## src/rtl/matmul_pkg.sv

```systemverilog
// Shared types and helpers for the matmul result egress path.
package matmul_pkg;

  localparam int ACC_W_DEF = 32;
  localparam int OUT_W_DEF = 32;
  // Working width for saturation math; accumulators up to 64 bits are supported.
  localparam int SAT_W = 64;

  typedef enum logic {
    IDLE   = 1'b0,
    STREAM = 1'b1
  } stream_state_e;

  typedef struct packed {
    logic signed [SAT_W-1:0] data;
    logic                    sat;
  } sat_res_t;

  function automatic sat_res_t sat_narrow(input logic signed [SAT_W-1:0] value,
                                          input int out_w);
    logic signed [SAT_W-1:0] hi;
    logic signed [SAT_W-1:0] lo;
    sat_res_t res;
    res.data = value;
    res.sat  = 1'b0;
    if (out_w < SAT_W) begin
      hi = (SAT_W'(1) << (out_w - 1)) - SAT_W'(1);
      lo = ~hi;
      if (value > hi) begin
        res.data = hi;
        res.sat  = 1'b1;
      end else if (value < lo) begin
        res.data = lo;
        res.sat  = 1'b1;
      end
    end
    return res;
  endfunction

endpackage

```

## src/rtl/matmul_result_streamer_acc_saturate.sv

```systemverilog
// Combinational signed narrowing of one accumulator word to the stream width.
module acc_saturate
  import matmul_pkg::*;
#(
  parameter int ACC_W = ACC_W_DEF,
  parameter int OUT_W = OUT_W_DEF
) (
  input  logic signed [ACC_W-1:0] acc,
  output logic signed [OUT_W-1:0] data,
  output logic                    sat
);

  if (OUT_W == ACC_W) begin : g_pass
    assign data = acc;
    assign sat  = 1'b0;
  end else begin : g_narrow
    sat_res_t res;
    logic     unused_hi;
    assign res       = sat_narrow(SAT_W'(acc), OUT_W);
    assign data      = res.data[OUT_W-1:0];
    assign sat       = res.sat;
    // Clamped value always fits in OUT_W bits; upper bits are pure sign copies.
    assign unused_hi = ^res.data[SAT_W-1:OUT_W];
  end

endmodule

```

## src/rtl/matmul_result_streamer.sv

```systemverilog
// Snapshots the M x N accumulator matrix and streams it row-major over AXI4-Stream.
// state  | meaning
// IDLE   | no snapshot held, waiting for start
// STREAM | snapshot held, presenting element idx with tvalid high
module matmul_result_streamer
  import matmul_pkg::*;
#(
  parameter int ACC_W = ACC_W_DEF,
  parameter int OUT_W = OUT_W_DEF,
  parameter int M     = 2,
  parameter int N     = 2
) (
  input  logic                    clk,
  input  logic                    rst,
  input  logic                    start,
  input  logic signed [ACC_W-1:0] C [M][N],
  output logic                    busy,
  output logic                    done,
  output logic signed [OUT_W-1:0] m_axis_tdata,
  output logic                    m_axis_tvalid,
  input  logic                    m_axis_tready,
  output logic                    m_axis_tlast,
  output logic                    m_axis_tuser
);

  localparam int NUM   = M * N;
  localparam int IDX_W = (NUM > 1) ? $clog2(NUM) : 1;
  localparam logic [IDX_W-1:0] LAST_IDX = IDX_W'(NUM - 1);

  stream_state_e           state_q, state_d;
  logic [IDX_W-1:0]        idx, idx_next;
  logic signed [ACC_W-1:0] c_flat [NUM];
  logic signed [ACC_W-1:0] snap   [NUM];
  logic signed [ACC_W-1:0] sel_elem;
  logic signed [OUT_W-1:0] sat_data;
  logic                    sat_flag;
  logic                    capture, advance, finish;

  always_comb begin
    for (int i = 0; i < M; i++) begin
      for (int j = 0; j < N; j++) begin
        c_flat[i*N + j] = C[i][j];
      end
    end
  end

  always_comb begin
    state_d = state_q;
    capture = 1'b0;
    advance = 1'b0;
    finish  = 1'b0;
    unique case (state_q)
      IDLE: begin
        if (start) begin
          state_d = STREAM;
          capture = 1'b1;
        end
      end
      STREAM: begin
        if (m_axis_tvalid && m_axis_tready) begin
          if (idx == LAST_IDX) begin
            state_d = IDLE;
            finish  = 1'b1;
          end else begin
            advance = 1'b1;
          end
        end
      end
    endcase
  end

  assign idx_next = (idx == LAST_IDX) ? '0 : idx + 1'b1;

  // Element 0 comes straight from C on capture so it is ready the very next cycle.
  assign sel_elem = capture ? c_flat[0] : snap[idx_next];

  acc_saturate #(
    .ACC_W(ACC_W),
    .OUT_W(OUT_W)
  ) u_sat (
    .acc (sel_elem),
    .data(sat_data),
    .sat (sat_flag)
  );

  always_ff @(posedge clk) begin
    if (capture) begin
      snap <= c_flat;
    end
  end

  always_ff @(posedge clk) begin
    if (rst) begin
      state_q       <= IDLE;
      idx           <= '0;
      busy          <= 1'b0;
      done          <= 1'b0;
      m_axis_tvalid <= 1'b0;
      m_axis_tlast  <= 1'b0;
      m_axis_tuser  <= 1'b0;
      m_axis_tdata  <= '0;
    end else begin
      state_q <= state_d;
      done    <= finish;
      if (capture) begin
        idx           <= '0;
        busy          <= 1'b1;
        m_axis_tvalid <= 1'b1;
        m_axis_tdata  <= sat_data;
        m_axis_tuser  <= sat_flag;
        m_axis_tlast  <= (LAST_IDX == '0);
      end else if (advance) begin
        idx           <= idx_next;
        m_axis_tdata  <= sat_data;
        m_axis_tuser  <= sat_flag;
        m_axis_tlast  <= (idx_next == LAST_IDX);
      end else if (finish) begin
        busy          <= 1'b0;
        m_axis_tvalid <= 1'b0;
        m_axis_tlast  <= 1'b0;
      end
    end
  end

endmodule

```

## config.mk

```make
export PLATFORM = asap7
export DESIGN_NAME = matmul_result_streamer
export DESIGN_NICKNAME = d
export VERILOG_FILES = /design/src/rtl/matmul_pkg.sv /design/src/rtl/matmul_result_streamer_acc_saturate.sv /design/src/rtl/matmul_result_streamer.sv
export SDC_FILE = /design/constraint.sdc
export NUM_CORES = 1
export LEC_CHECK = 0
export ABC_AREA = 1
export BUFFER_PORTS_ARGS = -buffer_cell BUFx2_ASAP7_75t_R
export CORE_MARGIN = 1
export CORE_UTILIZATION = 45
export CORNER = BC
export DETAILED_ROUTE_END_ITERATION = 8
export GPL_ROUTABILITY_DRIVEN = 1
export PLACE_DENSITY_LB_ADDON = 0.1
export SYNTH_ARGS = -nofsm -noshare
export SYNTH_HDL_FRONTEND = slang
export SYNTH_SLANG_ARGS = --single-unit
```

## constraint.sdc

```tcl
# times in ps, capacitances in fF
create_clock -name clk -period 470 [get_ports clk]
set_input_delay 94 -clock clk [delete_from_list [all_inputs] [get_ports clk]]
set_output_delay 94 -clock clk [all_outputs]
set_load 1 [all_outputs]
```

Yosys cells after proc, flatten, opt, wreduce, memory -nomap -nowiden. Index checks and enable logic that the tools add are counted.

Bits in registers: 166. Memories kept: 0. Word-level logic and storage cells: 44. Bits in latches: 0. ROM bits: 0. RAM bits: 0.

Magnitude comparators: 1. $add $sub $neg: 1. Reduce and logical (&&, ||, !) cells: 6. Eq/ne operators: 3. Multiplexer cells: 21. Bitwise logic cells: 2. Multiply operators: 0. Shift-type cells: 0. Divide/modulo/power cells: 0.

Operators with widths (count): two-way mux 32 bit (5); binary-select mux 32 bit (select 2 bit) (1); two-way mux 1 bit (13); nonzero test 2 bit (3); == test 2 bit, second input constant (2); >= comparator 3 bit, second input constant (1); NOT 2 -> 3 bit (1); adder 2 x 1 -> 2 bit, second input constant (1); two-way mux 2 bit (1); inequality test 2 bit, second input constant (1); case mux 1 bit (2 select lines) (1); AND reduction 2 bit (1); OR reduction 2 bit (1); logical AND 1 bit (1); NOT 1 bit (1).

Logic depth before layout (Yosys ltp). Gate-level depths: netlist of the first run.

Word-level depth: 9. Depth in mapped cells: 8. Gate-level depth less buffers: 6.

By module. A second synthesis of the first run with hierarchy kept.

Cells, all modules: 917. Area, all modules: 115.984 µm².

By module, submodules not included: matmul_result_streamer (times used 1, area an instance 113.534 µm², cells an instance 883, sequential area each 48.697 µm²); acc_saturate (times used 1, area an instance 2.449 µm², cells an instance 34, sequential area each 0.000 µm²).

Least setup slack after synthesis of the first run. Ideal clock, no wire load.

Path kind: input -> register. Start: input port start. End: register m_axis_tdata[22]. Stages: 7. Buffers on the path: 3. Arrival time: 197.7 ps. Setup slack: 257.5 ps. Cell sequence: BUFx3 AND2x4 INVx3 BUFx6f BUFx4 AOI21x1 AOI21x1.

Cells in the longest elaborated chain, start to end: 5.

Ends and longest elaborated chain: start: declaration (RTL line matmul_result_streamer.sv:15) `input logic start,`; two-way mux 1 bit * (RTL line matmul_result_streamer.sv:54) `if (start) begin`; two-way mux 1 bit * (RTL line matmul_result_streamer.sv:52) `unique case (state_q)`; two-way mux 32 bit (RTL line matmul_result_streamer.sv:75) `assign sel_elem = capture ? c_flat[0] : snap[idx_next];`; two-way mux 32 bit (RTL line matmul_result_streamer.sv:112) `end else if (advance) begin`; two-way mux 32 bit (RTL line matmul_result_streamer.sv:105) `if (capture) begin`; end signal: assignment (RTL line matmul_result_streamer.sv:109) `m_axis_tdata <= sat_data;`; end signal: assignment (RTL line matmul_result_streamer.sv:114) `m_axis_tdata <= sat_data;`; end: declaration (RTL line matmul_result_streamer.sv:19) `output logic signed [OUT_W-1:0] m_axis_tdata,`.

Every way passes the cells marked *; elsewhere a longest branch is shown, timed or not. The select of a mux whose other input is x is not followed. A chain may end at the register's enable or synchronous reset.

Worst setup path in the final report of the first run.
Start: input port start. End: register m_axis_tdata[6].

The elaborated chain is that of the path after synthesis.

==> reports/metrics.yaml, run 1 <==
status: "finished, final reports clean"
endpoint_kind: "flop"
n_fill_cell: 1413
crit_fanout: 69
drc: 0
slowest_stage: "INVx4"
ant_nets: 0
ys_ff_latch: 166
coreArea_um2: 249
regArea_um2: 48.4
syn-cell-area_um2: 115
worst_pin_slew_ps: 163
cts.sinks: 166
overflow: 0
yosysUniqueCellTypes: 20
grt_max_degree: 99
critPathTopFamily: "buffers and inverters"
grt_pass1_wl_um: 3740
dpl.hpwl_um: 1670
cap_violations: 0
slew_headroom: 0.490
vias_per_cell: 6.68
first_global_vias: 7289
period_needed_ps: 307
insertion_delay_ps: 64
place_ws_ps: 95.8
num_rows: 58
m4_length_um: 187
synth_most_common_cell: "DFFHQNx1"
cts_inserted_buffers: 17
cts_setup_buffers: 0
die_h_um: 18.0
grt_usage: 0.0916
wl_m3_um: 1040
synthCells: 937
intPower_mw: 1.00
clk_path_buf_depth: 2
drt_iter0_markers: 170
postCtsHoldBufs: 0
top_layer: "M5"
p_sw_frac: 0.298
synth-warning-count: 1
total_switching_power_mw: 0.426
cp_data_arrival_time_ps: 356
diodes: 0
setup_ws_ps: 163
multi_input_area_um2: 54.5
io_buffer_count: 167
hold_ws_ps: 42.1
wl_per_cell_um: 2.04
synthTopCellsByCount: "DFFHQNx1, INVx1, NAND2x1"
syn-num-nets: 1069
cellLeakagePower_nw: 75.1
area_delta_synth_final_pct: 15.0
drive_above_1_share: 0.207
cts-root-buf: "BUFx4"
synthDominantCellAreaShare: 0.422
synth.avg_cell_area_um2: 0.122
num-nets-final: 1193
ioPinCount: 169
seq_power_share: 0.457
start_kind: "primary input"
p_total_mw: 1.43
slew_viol_final: 0
totalWireLength_um: 2430
path_cells: "BUFx2, AND2x4, INVx4, OAI21x1, BUFx3, OAI21x1, AOI21x1"
cp_num_buf_inv: 3
routedLengthm2_um: 1120
ctsHtreeMaxLevel: 4
ctsResizeCount: 0
finalSetupViolCount: 0
clock_power_share: 0.355
slowest_delay_ps: 81
firstDrtPassIters: 4
seq_area_frac_synth: 0.422
crit_required_ps: 519
rsz0062_at_grt: "no"
gp_congestion: 0.527
synthArstFlopShare: 0
max_freq_mhz: 3260
die-area_um2: 323
hp-class: "in2reg"
crit_type: "in2reg"
finClkSkew_ps: 5.49
powerDensity_nw_per_um2: 10800
vias: 7946
initial_core_util: 0.460
hold_violations: 0
final.setup.tns_ps: 0
die_width_um: 18.0
peakVddDrop_mv: 3.32
cts.reportedPaths.clkPinSlew_ps: 16
finalCritPeriodShare: 0.653
reg2reg_slack_ps: 167
yosysTopAreaCell: "DFFHQNx1"
cts_tree: "built"
postLayoutCoreUtil: 0.529
cp_common_cell: "OAI21x1"
yosys-top-cells-area: "DFFHQNx1, OAI21x1, NAND2x1"
ys.flop_type: "DFFHQNx1"
combPwrFrac: 0.188
worst paths after layout:
kind	from	to	cells past startpoint
hold reg to reg	snap[43]$_DFFE_PP_	snap[43]$_DFFE_PP_	2
setup / recovery	start	m_axis_tdata[6]$_SDFFE_PP0P_	7
setup reg to reg	state_q$_SDFF_PP0_	m_axis_tdata[6]$_SDFFE_PP0P_	6
hold / removal	C[88]	snap[88]$_DFFE_PP_	2
state kept, by name, summed over array words and instances (netlist names):
register,count
m_axis_tdata,32
snap,128
m_axis_tvalid,1
state_q,1
done,1
m_axis_tlast,1
idx,2
cell type report:
type                       instances  share of cell area
clock inverter                    13              0.0194
timing repair buffer             174              0.0987
multi-input combinational        563               0.413
inverter                         138              0.0463
clock buffer                      19              0.0294
tap                              116              0.0256
tie                                1            0.000332
sequential                       166               0.367
worst register-to-register path: stages (launching register included):
cell	delay (ps)
DFFHQNx2	45
AND2x4	49
INVx4	87
OAI21x1	20
BUFx3	47
OAI21x1	33
AOI21x1	13
kinds of logic (layout without fill, tap and decap cells):
family / Yosys count / count (layout) / share of synthesized area
other: 1 / 1 / 0.000381
buffers and inverters: 207 / 344 / 0.103
AO/OA/AOI/OAI: 297 / 297 / 0.269
AND/OR/NAND/NOR: 266 / 266 / 0.206
flip-flops: 166 / 166 / 0.422
per-layer routing:
metal  GRT usage  vias to the layer above
M1             -                     3256
M3         0.160                      356
M5        0.0281                        0
M2         0.236                     4227
M7             0                        -
M4        0.0285                      107
M6             0                        0
power groups by stage:
| stage | clock network [mW] | registers [mW] | logic, mW |
|---|---|---|---|
| floorplan | 0 | 0.665 | 0.219 |
| global placement | 0 | 0.668 | 0.267 |
| detailed placement | 0 | 0.668 | 0.269 |
| CTS | 0.510 | 0.653 | 0.270 |
| global route | 0.528 | 0.655 | 0.284 |
| finish | 0.508 | 0.652 | 0.268 |
cells in the final DEF, fill, tap and decap left out:
| cell type | netlist | final |
|---|---|---|
| BUFx2 | 44 | 168 |
| DFFHQNx1 | 166 | 165 |
| INVx1 | 136 | 136 |
| NAND2x1 | 129 | 129 |
| AO21x1 | 128 | 128 |
| OAI21x1 | 98 | 98 |
| AND3x1 | 97 | 97 |
| AOI21x1 | 65 | 65 |
| NOR2x1 | 33 | 33 |
| BUFx10 | 0 | 16 |
| OA21x2 | 5 | 5 |
| INVx6 | 0 | 5 |
| NOR2x2 | 4 | 4 |
| BUFx6f | 2 | 4 |
| BUFx3 | 16 | 3 |
| NAND2x2 | 2 | 2 |
| INVx3 | 2 | 2 |
| CKINVDCx5p33 | 0 | 2 |
| CKINVDCx6p67 | 0 | 2 |
| AND2x4 | 1 | 1 |
| INVx4 | 0 | 1 |
| OA211x2 | 1 | 1 |
| TIELOx1 | 1 | 1 |
| BUFx4 | 1 | 1 |
| INVx8 | 0 | 1 |
| BUFx24 | 0 | 1 |
| INVx5 | 0 | 1 |
| CKINVDCx8 | 0 | 1 |
| DFFHQNx2 | 0 | 1 |
metrics by stage:
step	cell area, um2	cells
3_5_place_dp	125	1158
6_report	132	1190
3_3_place_gp	125	1158
5_1_grt	132	1190
2_1_floorplan	115	937
4_1_cts	132	1190
Power figures use the tool's default switching activity.
==> run 2, diff against run 1 <==
ABC_AREA = 0   (was 1)
clock period = 270 ps   (was 470 ps; I/O delays follow)
==> reports/metrics.yaml, run 2 <==
ctsResizeCount: 0  # unchanged
ant_nets: 0  # unchanged
finalCritPeriodShare: 0.823
ys.flop_type: "DFFHQNx1"
top_regs: "snap (128), m_axis_tdata (32), idx (2)"
drt_iter0_markers: 179  # +5.3%
crit_type: "reg2reg"
wl_per_cell_um: 2.06  # +0.98%
peakVddDrop_mv: 5.48  # +65%
firstDrtPassIters: 4  # unchanged
io_buffer_count: 167  # unchanged
cts_tree: "built"
final_cell_mix: "BUFx2, DFFHQNx1, AO21x1"
worst_pin_slew_ps: 159  # -4.38 ps
finalSetupViolCount: 0  # unchanged
cap_violations: 0  # unchanged
initial_core_util: 0.460  # about the same
clk_path_buf_depth: 2  # unchanged
p_total_mw: 2.53  # +77%
slew_viol_final: 0  # unchanged
synthCells: 776  # -17%
synth-warning-count: 1  # unchanged
num-nets-final: 1054  # -12%
grt_max_degree: 71  # -28%
regArea_um2: 48.4  # unchanged
die_width_um: 17.4  # -3.2%
totalWireLength_um: 2160  # -11%
slowest_stage: "DFFHQNx2"
vias_per_cell: 6.95  # +4.1%
drive_above_1_share: 0.422  # +0.216
crit_fanout: 64  # -7.2%
die_h_um: 17.4  # -3.2%
r2r-end: "m_axis_tdata[14]$_SDFFE_PP0P_"
multi_input_area_um2: 50.7  # -7.0%
worstReg2RegStart: "idx[0]$_SDFFE_PP0P_"
drc: 0  # unchanged
synth.avg_cell_area_um2: 0.137  # +12%
endpoint: "m_axis_tdata[14]$_SDFFE_PP0P_"
grt_pass1_wl_um: 3410  # -8.8%
synthDominantCellAreaShare: 0.454  # +0.0322
crit_start: "idx[0]$_SDFFE_PP0P_"
insertion_delay_ps: 63  # about the same
cp_data_arrival_time_ps: 274  # -82 ps
dpl.hpwl_um: 1520  # -8.9%
die-area_um2: 302  # -6.3%
num_rows: 56  # -3.4%
area_delta_synth_final_pct: 17.3
critPathTopFamily: "flip-flops"
syn-num-nets: 908  # -15%
seq_area_frac_synth: 0.454  # +0.0322
ioPinCount: 169  # unchanged
endpoint_kind: "flop"
path_cells: "NOR2x1, OA31x2, BUFx6f, AOI21x1, OA21x2"
crit_required_ps: 322  # -197 ps
crit_cells: 5  # -2
yosys-top-cells-area: "DFFHQNx1, AO21x1, NOR2x1"
overflow: 0  # unchanged
finClkSkew_ps: 4.98  # -0.507 ps
synthTopCellsByCount: "DFFHQNx1, AO21x1, NOR2x1"
slew_headroom: 0.504  # +0.0137
synthArstFlopShare: 0  # unchanged
status: "finished, final reports clean"
syn-cell-area_um2: 107  # -7.1%
cts-root-buf: "BUFx4"
postLayoutCoreUtil: 0.539  # +0.0106
coreArea_um2: 232  # -7.0%
hp-class: "in2reg"
cts.reportedPaths.clkPinSlew_ps: 14  # -2 ps
routedLengthm2_um: 884  # -21%
rsz0062_at_grt: "no"
max_freq_mhz: 4500
final.setup.tns_ps: 0  # unchanged
n_fill_cell: 1238  # -12%
synth_most_common_cell: "DFFHQNx1"
cellLeakagePower_nw: 73.4  # -2.3%
vias: 7279  # -8.4%
top_register: "snap"
m4_length_um: 179  # -4.3%
diodes: 0  # unchanged
final_common_cell: "BUFx2"
period_needed_ps: 222
first_global_vias: 7145  # -2.0%
yosysUniqueCellTypes: 25  # +25%
largest_reg_flops: 128  # unchanged
hold_violations: 0  # unchanged
cts_inserted_buffers: 17  # unchanged
wl_m3_um: 980  # -5.6%
cts.sinks: 166  # unchanged
grt_usage: 0.0874  # -0.00419
reg2regPathDepth: 5  # -1
powerDensity_nw_per_um2: 20200  # +87%
cp_num_buf_inv: 1  # -2
ctsHtreeMaxLevel: 4  # unchanged
start_kind: "flop"
ys_ff_latch: 166  # unchanged
reg2reg_slack_ps: 48  # -119 ps
yosysTopAreaCell: "DFFHQNx1"
slowest_delay_ps: 64  # -17 ps
gp_congestion: 0.537  # +2.0%
run 2: cell types whose count changed in the layout (fill, tap and decap cells not counted), moves of 31 or more:
cell	change
INVx1	-94
OAI21x1	-37
AND3x1	-93
OA21x2	+62
NAND2x1	-96
NOR2x1	+65
AOI21x1	-31
OR2x2	+62
AO222x2	+32
run 2: metrics by stage:
stage          cell area, um2  setup slack (ps)  instances  hold slack, ps
2_1_floorplan             107               104        776            38.9
3_3_place_gp              119              55.7       1007            40.6
3_5_place_dp              119              54.8       1007            42.2
4_1_cts                   124              58.4       1039            1.53
5_1_grt                   125              48.5       1047          0.0395
6_report                  125              47.7       1047            3.14
run 2: routing by layer:
metal	part of all wire	GRT usage	up-vias
M1	-	-	2922
M5	0.053	0.0318	0
M7	0	0	-
M6	0	0	0
M4	0.083	0.0317	109
M3	0.45	0.167	386
M2	0.41	0.198	3862
run 2: how the worst min path moves through the flow:
stage	end	slack, ps	depth (start not counted)	from
5_1_grt	snap[84]$_DFFE_PP_	0.04	2	C[84]
4_1_cts	snap[87]$_DFFE_PP_	2	2	C[87]
6_report	snap[92]$_DFFE_PP_	3	2	C[92]
3_5_place_dp	m_axis_tvalid$_SDFFE_PP0P_	42	1	m_axis_tvalid$_SDFFE_PP0P_
2_1_floorplan	m_axis_tvalid$_SDFFE_PP0P_	39	1	m_axis_tvalid$_SDFFE_PP0P_
3_3_place_gp	m_axis_tvalid$_SDFFE_PP0P_	41	1	m_axis_tvalid$_SDFFE_PP0P_
run 2: area by class of cell:
type,instances,share of cell area
flip-flops and latches,166,0.387
tie cells,1,0.000350
inverters,43,0.0153
clock inverters,6,0.00629
clock buffers,26,0.0403
well taps,112,0.0261
repair buffers,192,0.119
multi-input cells,501,0.406
run 2: kinds of logic after synthesis:
kind of cell	synth area share
buffers and inverters	0.0704
AOI/OAI and AO/OA	0.305
other	0.000410
and+or+nand+nor	0.170
DFF	0.454
run 2: what timing repair did:
action / in CTS / in global routing
hold buffers: 0 / 8
hold endpoints to repair: 0 / 8
setup buffers: 0 / 0
run 2: power by group:
part	switching [mW]	internal (mW)	leakage (nW)
logic	0.189	0.258	42.5
registers	0.0948	1.09	25.7
clock network	0.372	0.529	5.19
total	0.655	1.88	73.4
==> run 3, diff against run 2 <==
clock period = 219 ps   (was 270 ps; I/O delays follow)
==> reports/metrics.yaml, run 3 (synthesis results as in run 2) <==
finClkSkew_ps: 4.89  # -0.0873 ps
slew_headroom: 0.621  # +0.117
die_width_um: 17.4  # unchanged
finalSetupViolCount: 0  # unchanged
intPower_mw: 2.25  # +20%
largest_reg_flops: 128  # unchanged
max_freq_mhz: 5090  # +13%
initial_core_util: 0.460  # unchanged
cap_violations: 0  # unchanged
multi_input_area_um2: 50.7  # unchanged
stdcell_area_um2: 135  # +7.5%
cts-root-buf: "BUFx4"
finalCritPeriodShare: 0.897  # +0.0743
reg2reg_slack_ps: 22  # -25 ps
clock_power_share: 0.323  # -0.033
cts_inserted_buffers: 17  # unchanged
slowest_stage: "DFFHQNx1"
routedLengthm2_um: 925  # +4.6%
firstDrtPassIters: 4  # unchanged
drt_iter0_markers: 137  # -23%
die_h_um: 17.4  # unchanged
dpl.hpwl_um: 1620  # +6.3%
drc: 0  # unchanged
crit_type: "reg2reg"
place_ws_ps: 23.2  # -31.6 ps
wl_per_cell_um: 1.91  # -7.4%
num-nets-final: 1188  # +13%
r2r-end: "m_axis_tdata[2]$_SDFFE_PP0P_"
crit_required_ps: 272  # -50 ps
powerDensity_nw_per_um2: 22700  # +12%
die-area_um2: 302  # unchanged
top_register: "snap"
drive_above_1_share: 0.495  # +0.0724
combPwrFrac: 0.200  # +0.023
postLayoutCoreUtil: 0.580  # +0.0407
vias: 7810  # +7.3%
clk_path_buf_depth: 2  # unchanged
wl_m3_um: 1040  # +6.3%
first_global_vias: 7736  # +8.3%
m4_length_um: 185  # +3.4%
cts.sinks: 166  # unchanged
final_common_cell: "BUFx2"
gp_congestion: 0.543  # +1.1%
io_buffer_count: 167  # unchanged
hold_violations: 0  # unchanged
ant_nets: 0  # unchanged
placed_area_um2: 120  # +1.5%
top_regs: "snap (128), m_axis_tdata (32), idx (2)"
grt_usage: 0.0933  # +0.00583
cts.reportedPaths.clkPinSlew_ps: 14  # about the same
path_cells: "NAND2x2, AND2x2, BUFx3, AO222x2, OA21x2"
num_rows: 56  # unchanged
grt_pass1_wl_um: 3680  # +7.7%
insertion_delay_ps: 64  # about the same
crit_start: "state_q$_SDFF_PP0_"
p_sw_frac: 0.263  # +0.00416
status: "finished, final reports clean"
worst_pin_slew_ps: 121  # -37.5 ps
endpoint_kind: "flop"
n_fill_cell: 1176  # -5.0%
peakVddDrop_mv: 7.36  # +34%
reg2regPathDepth: 5  # unchanged
p_total_mw: 3.06  # +21%
ioPinCount: 169  # unchanged
final.setup.tns_ps: 0  # unchanged
diodes: 0  # unchanged
coreArea_um2: 232  # unchanged
cts_tree: "built"
final_cell_mix: "BUFx2, DFFHQNx1, AO21x1"
setup_ws_ps: 22.5  # -25.3 ps
total_switching_power_mw: 0.804  # +23%
cellLeakagePower_nw: 79.4  # +8.2%
rsz0062_at_grt: "no"
endpoint: "m_axis_tdata[2]$_SDFFE_PP0P_"
cp_data_arrival_time_ps: 250  # -25 ps
start_kind: "flop"
worstReg2RegStart: "state_q$_SDFF_PP0_"
slew_viol_final: 0  # unchanged
area_delta_synth_final_pct: 26.2
totalWireLength_um: 2250  # +4.4%
hp-class: "in2reg"
period_needed_ps: 197  # -25.7 ps
regArea_um2: 48.4  # unchanged
seq_power_share: 0.477  # +0.009
overflow: 0  # unchanged
grt_max_degree: 49  # -31%
crit_fanout: 14  # -78%
slowest_delay_ps: 59  # -5 ps
ctsHtreeMaxLevel: 4  # unchanged
vias_per_cell: 6.61  # -4.9%
-- run 3: per-stage QoR --
step           std cells  hold slack, ps
5_1_grt             1181           0.899
2_1_floorplan        776            38.9
3_3_place_gp        1023            41.1
6_report            1181            3.24
3_5_place_dp        1023            41.4
4_1_cts             1181            1.63
-- run 3: critical path, delay by kind of cell, from the launching register on --
kind / cells / cell delay (ps)
AO/OA/AOI/OAI: 2 / 36
buffers and inverters: 1 / 25
flip-flops: 1 / 59
AND/OR/NAND/NOR: 2 / 59
-- run 3: how the worst min path moves through the flow --
stage / start / endpoint / slack, ps / depth (start not counted)
after floorplan: m_axis_tvalid$_SDFFE_PP0P_ / m_axis_tvalid$_SDFFE_PP0P_ / 39 / 1
after global placement: m_axis_tvalid$_SDFFE_PP0P_ / m_axis_tvalid$_SDFFE_PP0P_ / 41 / 1
after detailed placement: m_axis_tvalid$_SDFFE_PP0P_ / m_axis_tvalid$_SDFFE_PP0P_ / 41 / 1
after CTS: C[95] / snap[95]$_DFFE_PP_ / 2 / 3
after global routing: C[94] / snap[94]$_DFFE_PP_ / 0.9 / 3
final: C[95] / snap[95]$_DFFE_PP_ / 3 / 3
-- run 3: area by class of cell --
cell class,count,area share
sequential,166,0.360
tie,1,0.000325
clock inverter,7,0.00401
timing repair buffer,326,0.188
clock buffer,25,0.0321
inverter,43,0.0142
tap,112,0.0243
multi-input combinational,501,0.377
-- run 3: metal layers --
layer	track usage	vias up	share of wire
M5	0.0299	2	0.045
M6	0	2	0
M4	0.0310	104	0.082
M2	0.215	4116	0.41
M1	-	3190	-
M3	0.181	396	0.46
M7	0	-	0
-- run 3: repair_timing --
action                                 CTS  global route
setup buffers                            0             0
resized for setup                        0             0
hold buffers                           126             0
endpoints found under the hold margin  126             0
-- run 3: power groups by stage --
stage | Sequential (mW) | Clock, mW | Combinational (mW)
floorplan | 1.48 | 0 | 0.448
global placement | 1.49 | 0 | 0.556
detailed placement | 1.49 | 0 | 0.562
CTS | 1.46 | 0.996 | 0.613
global route | 1.47 | 1.03 | 0.642
finish | 1.46 | 0.987 | 0.610
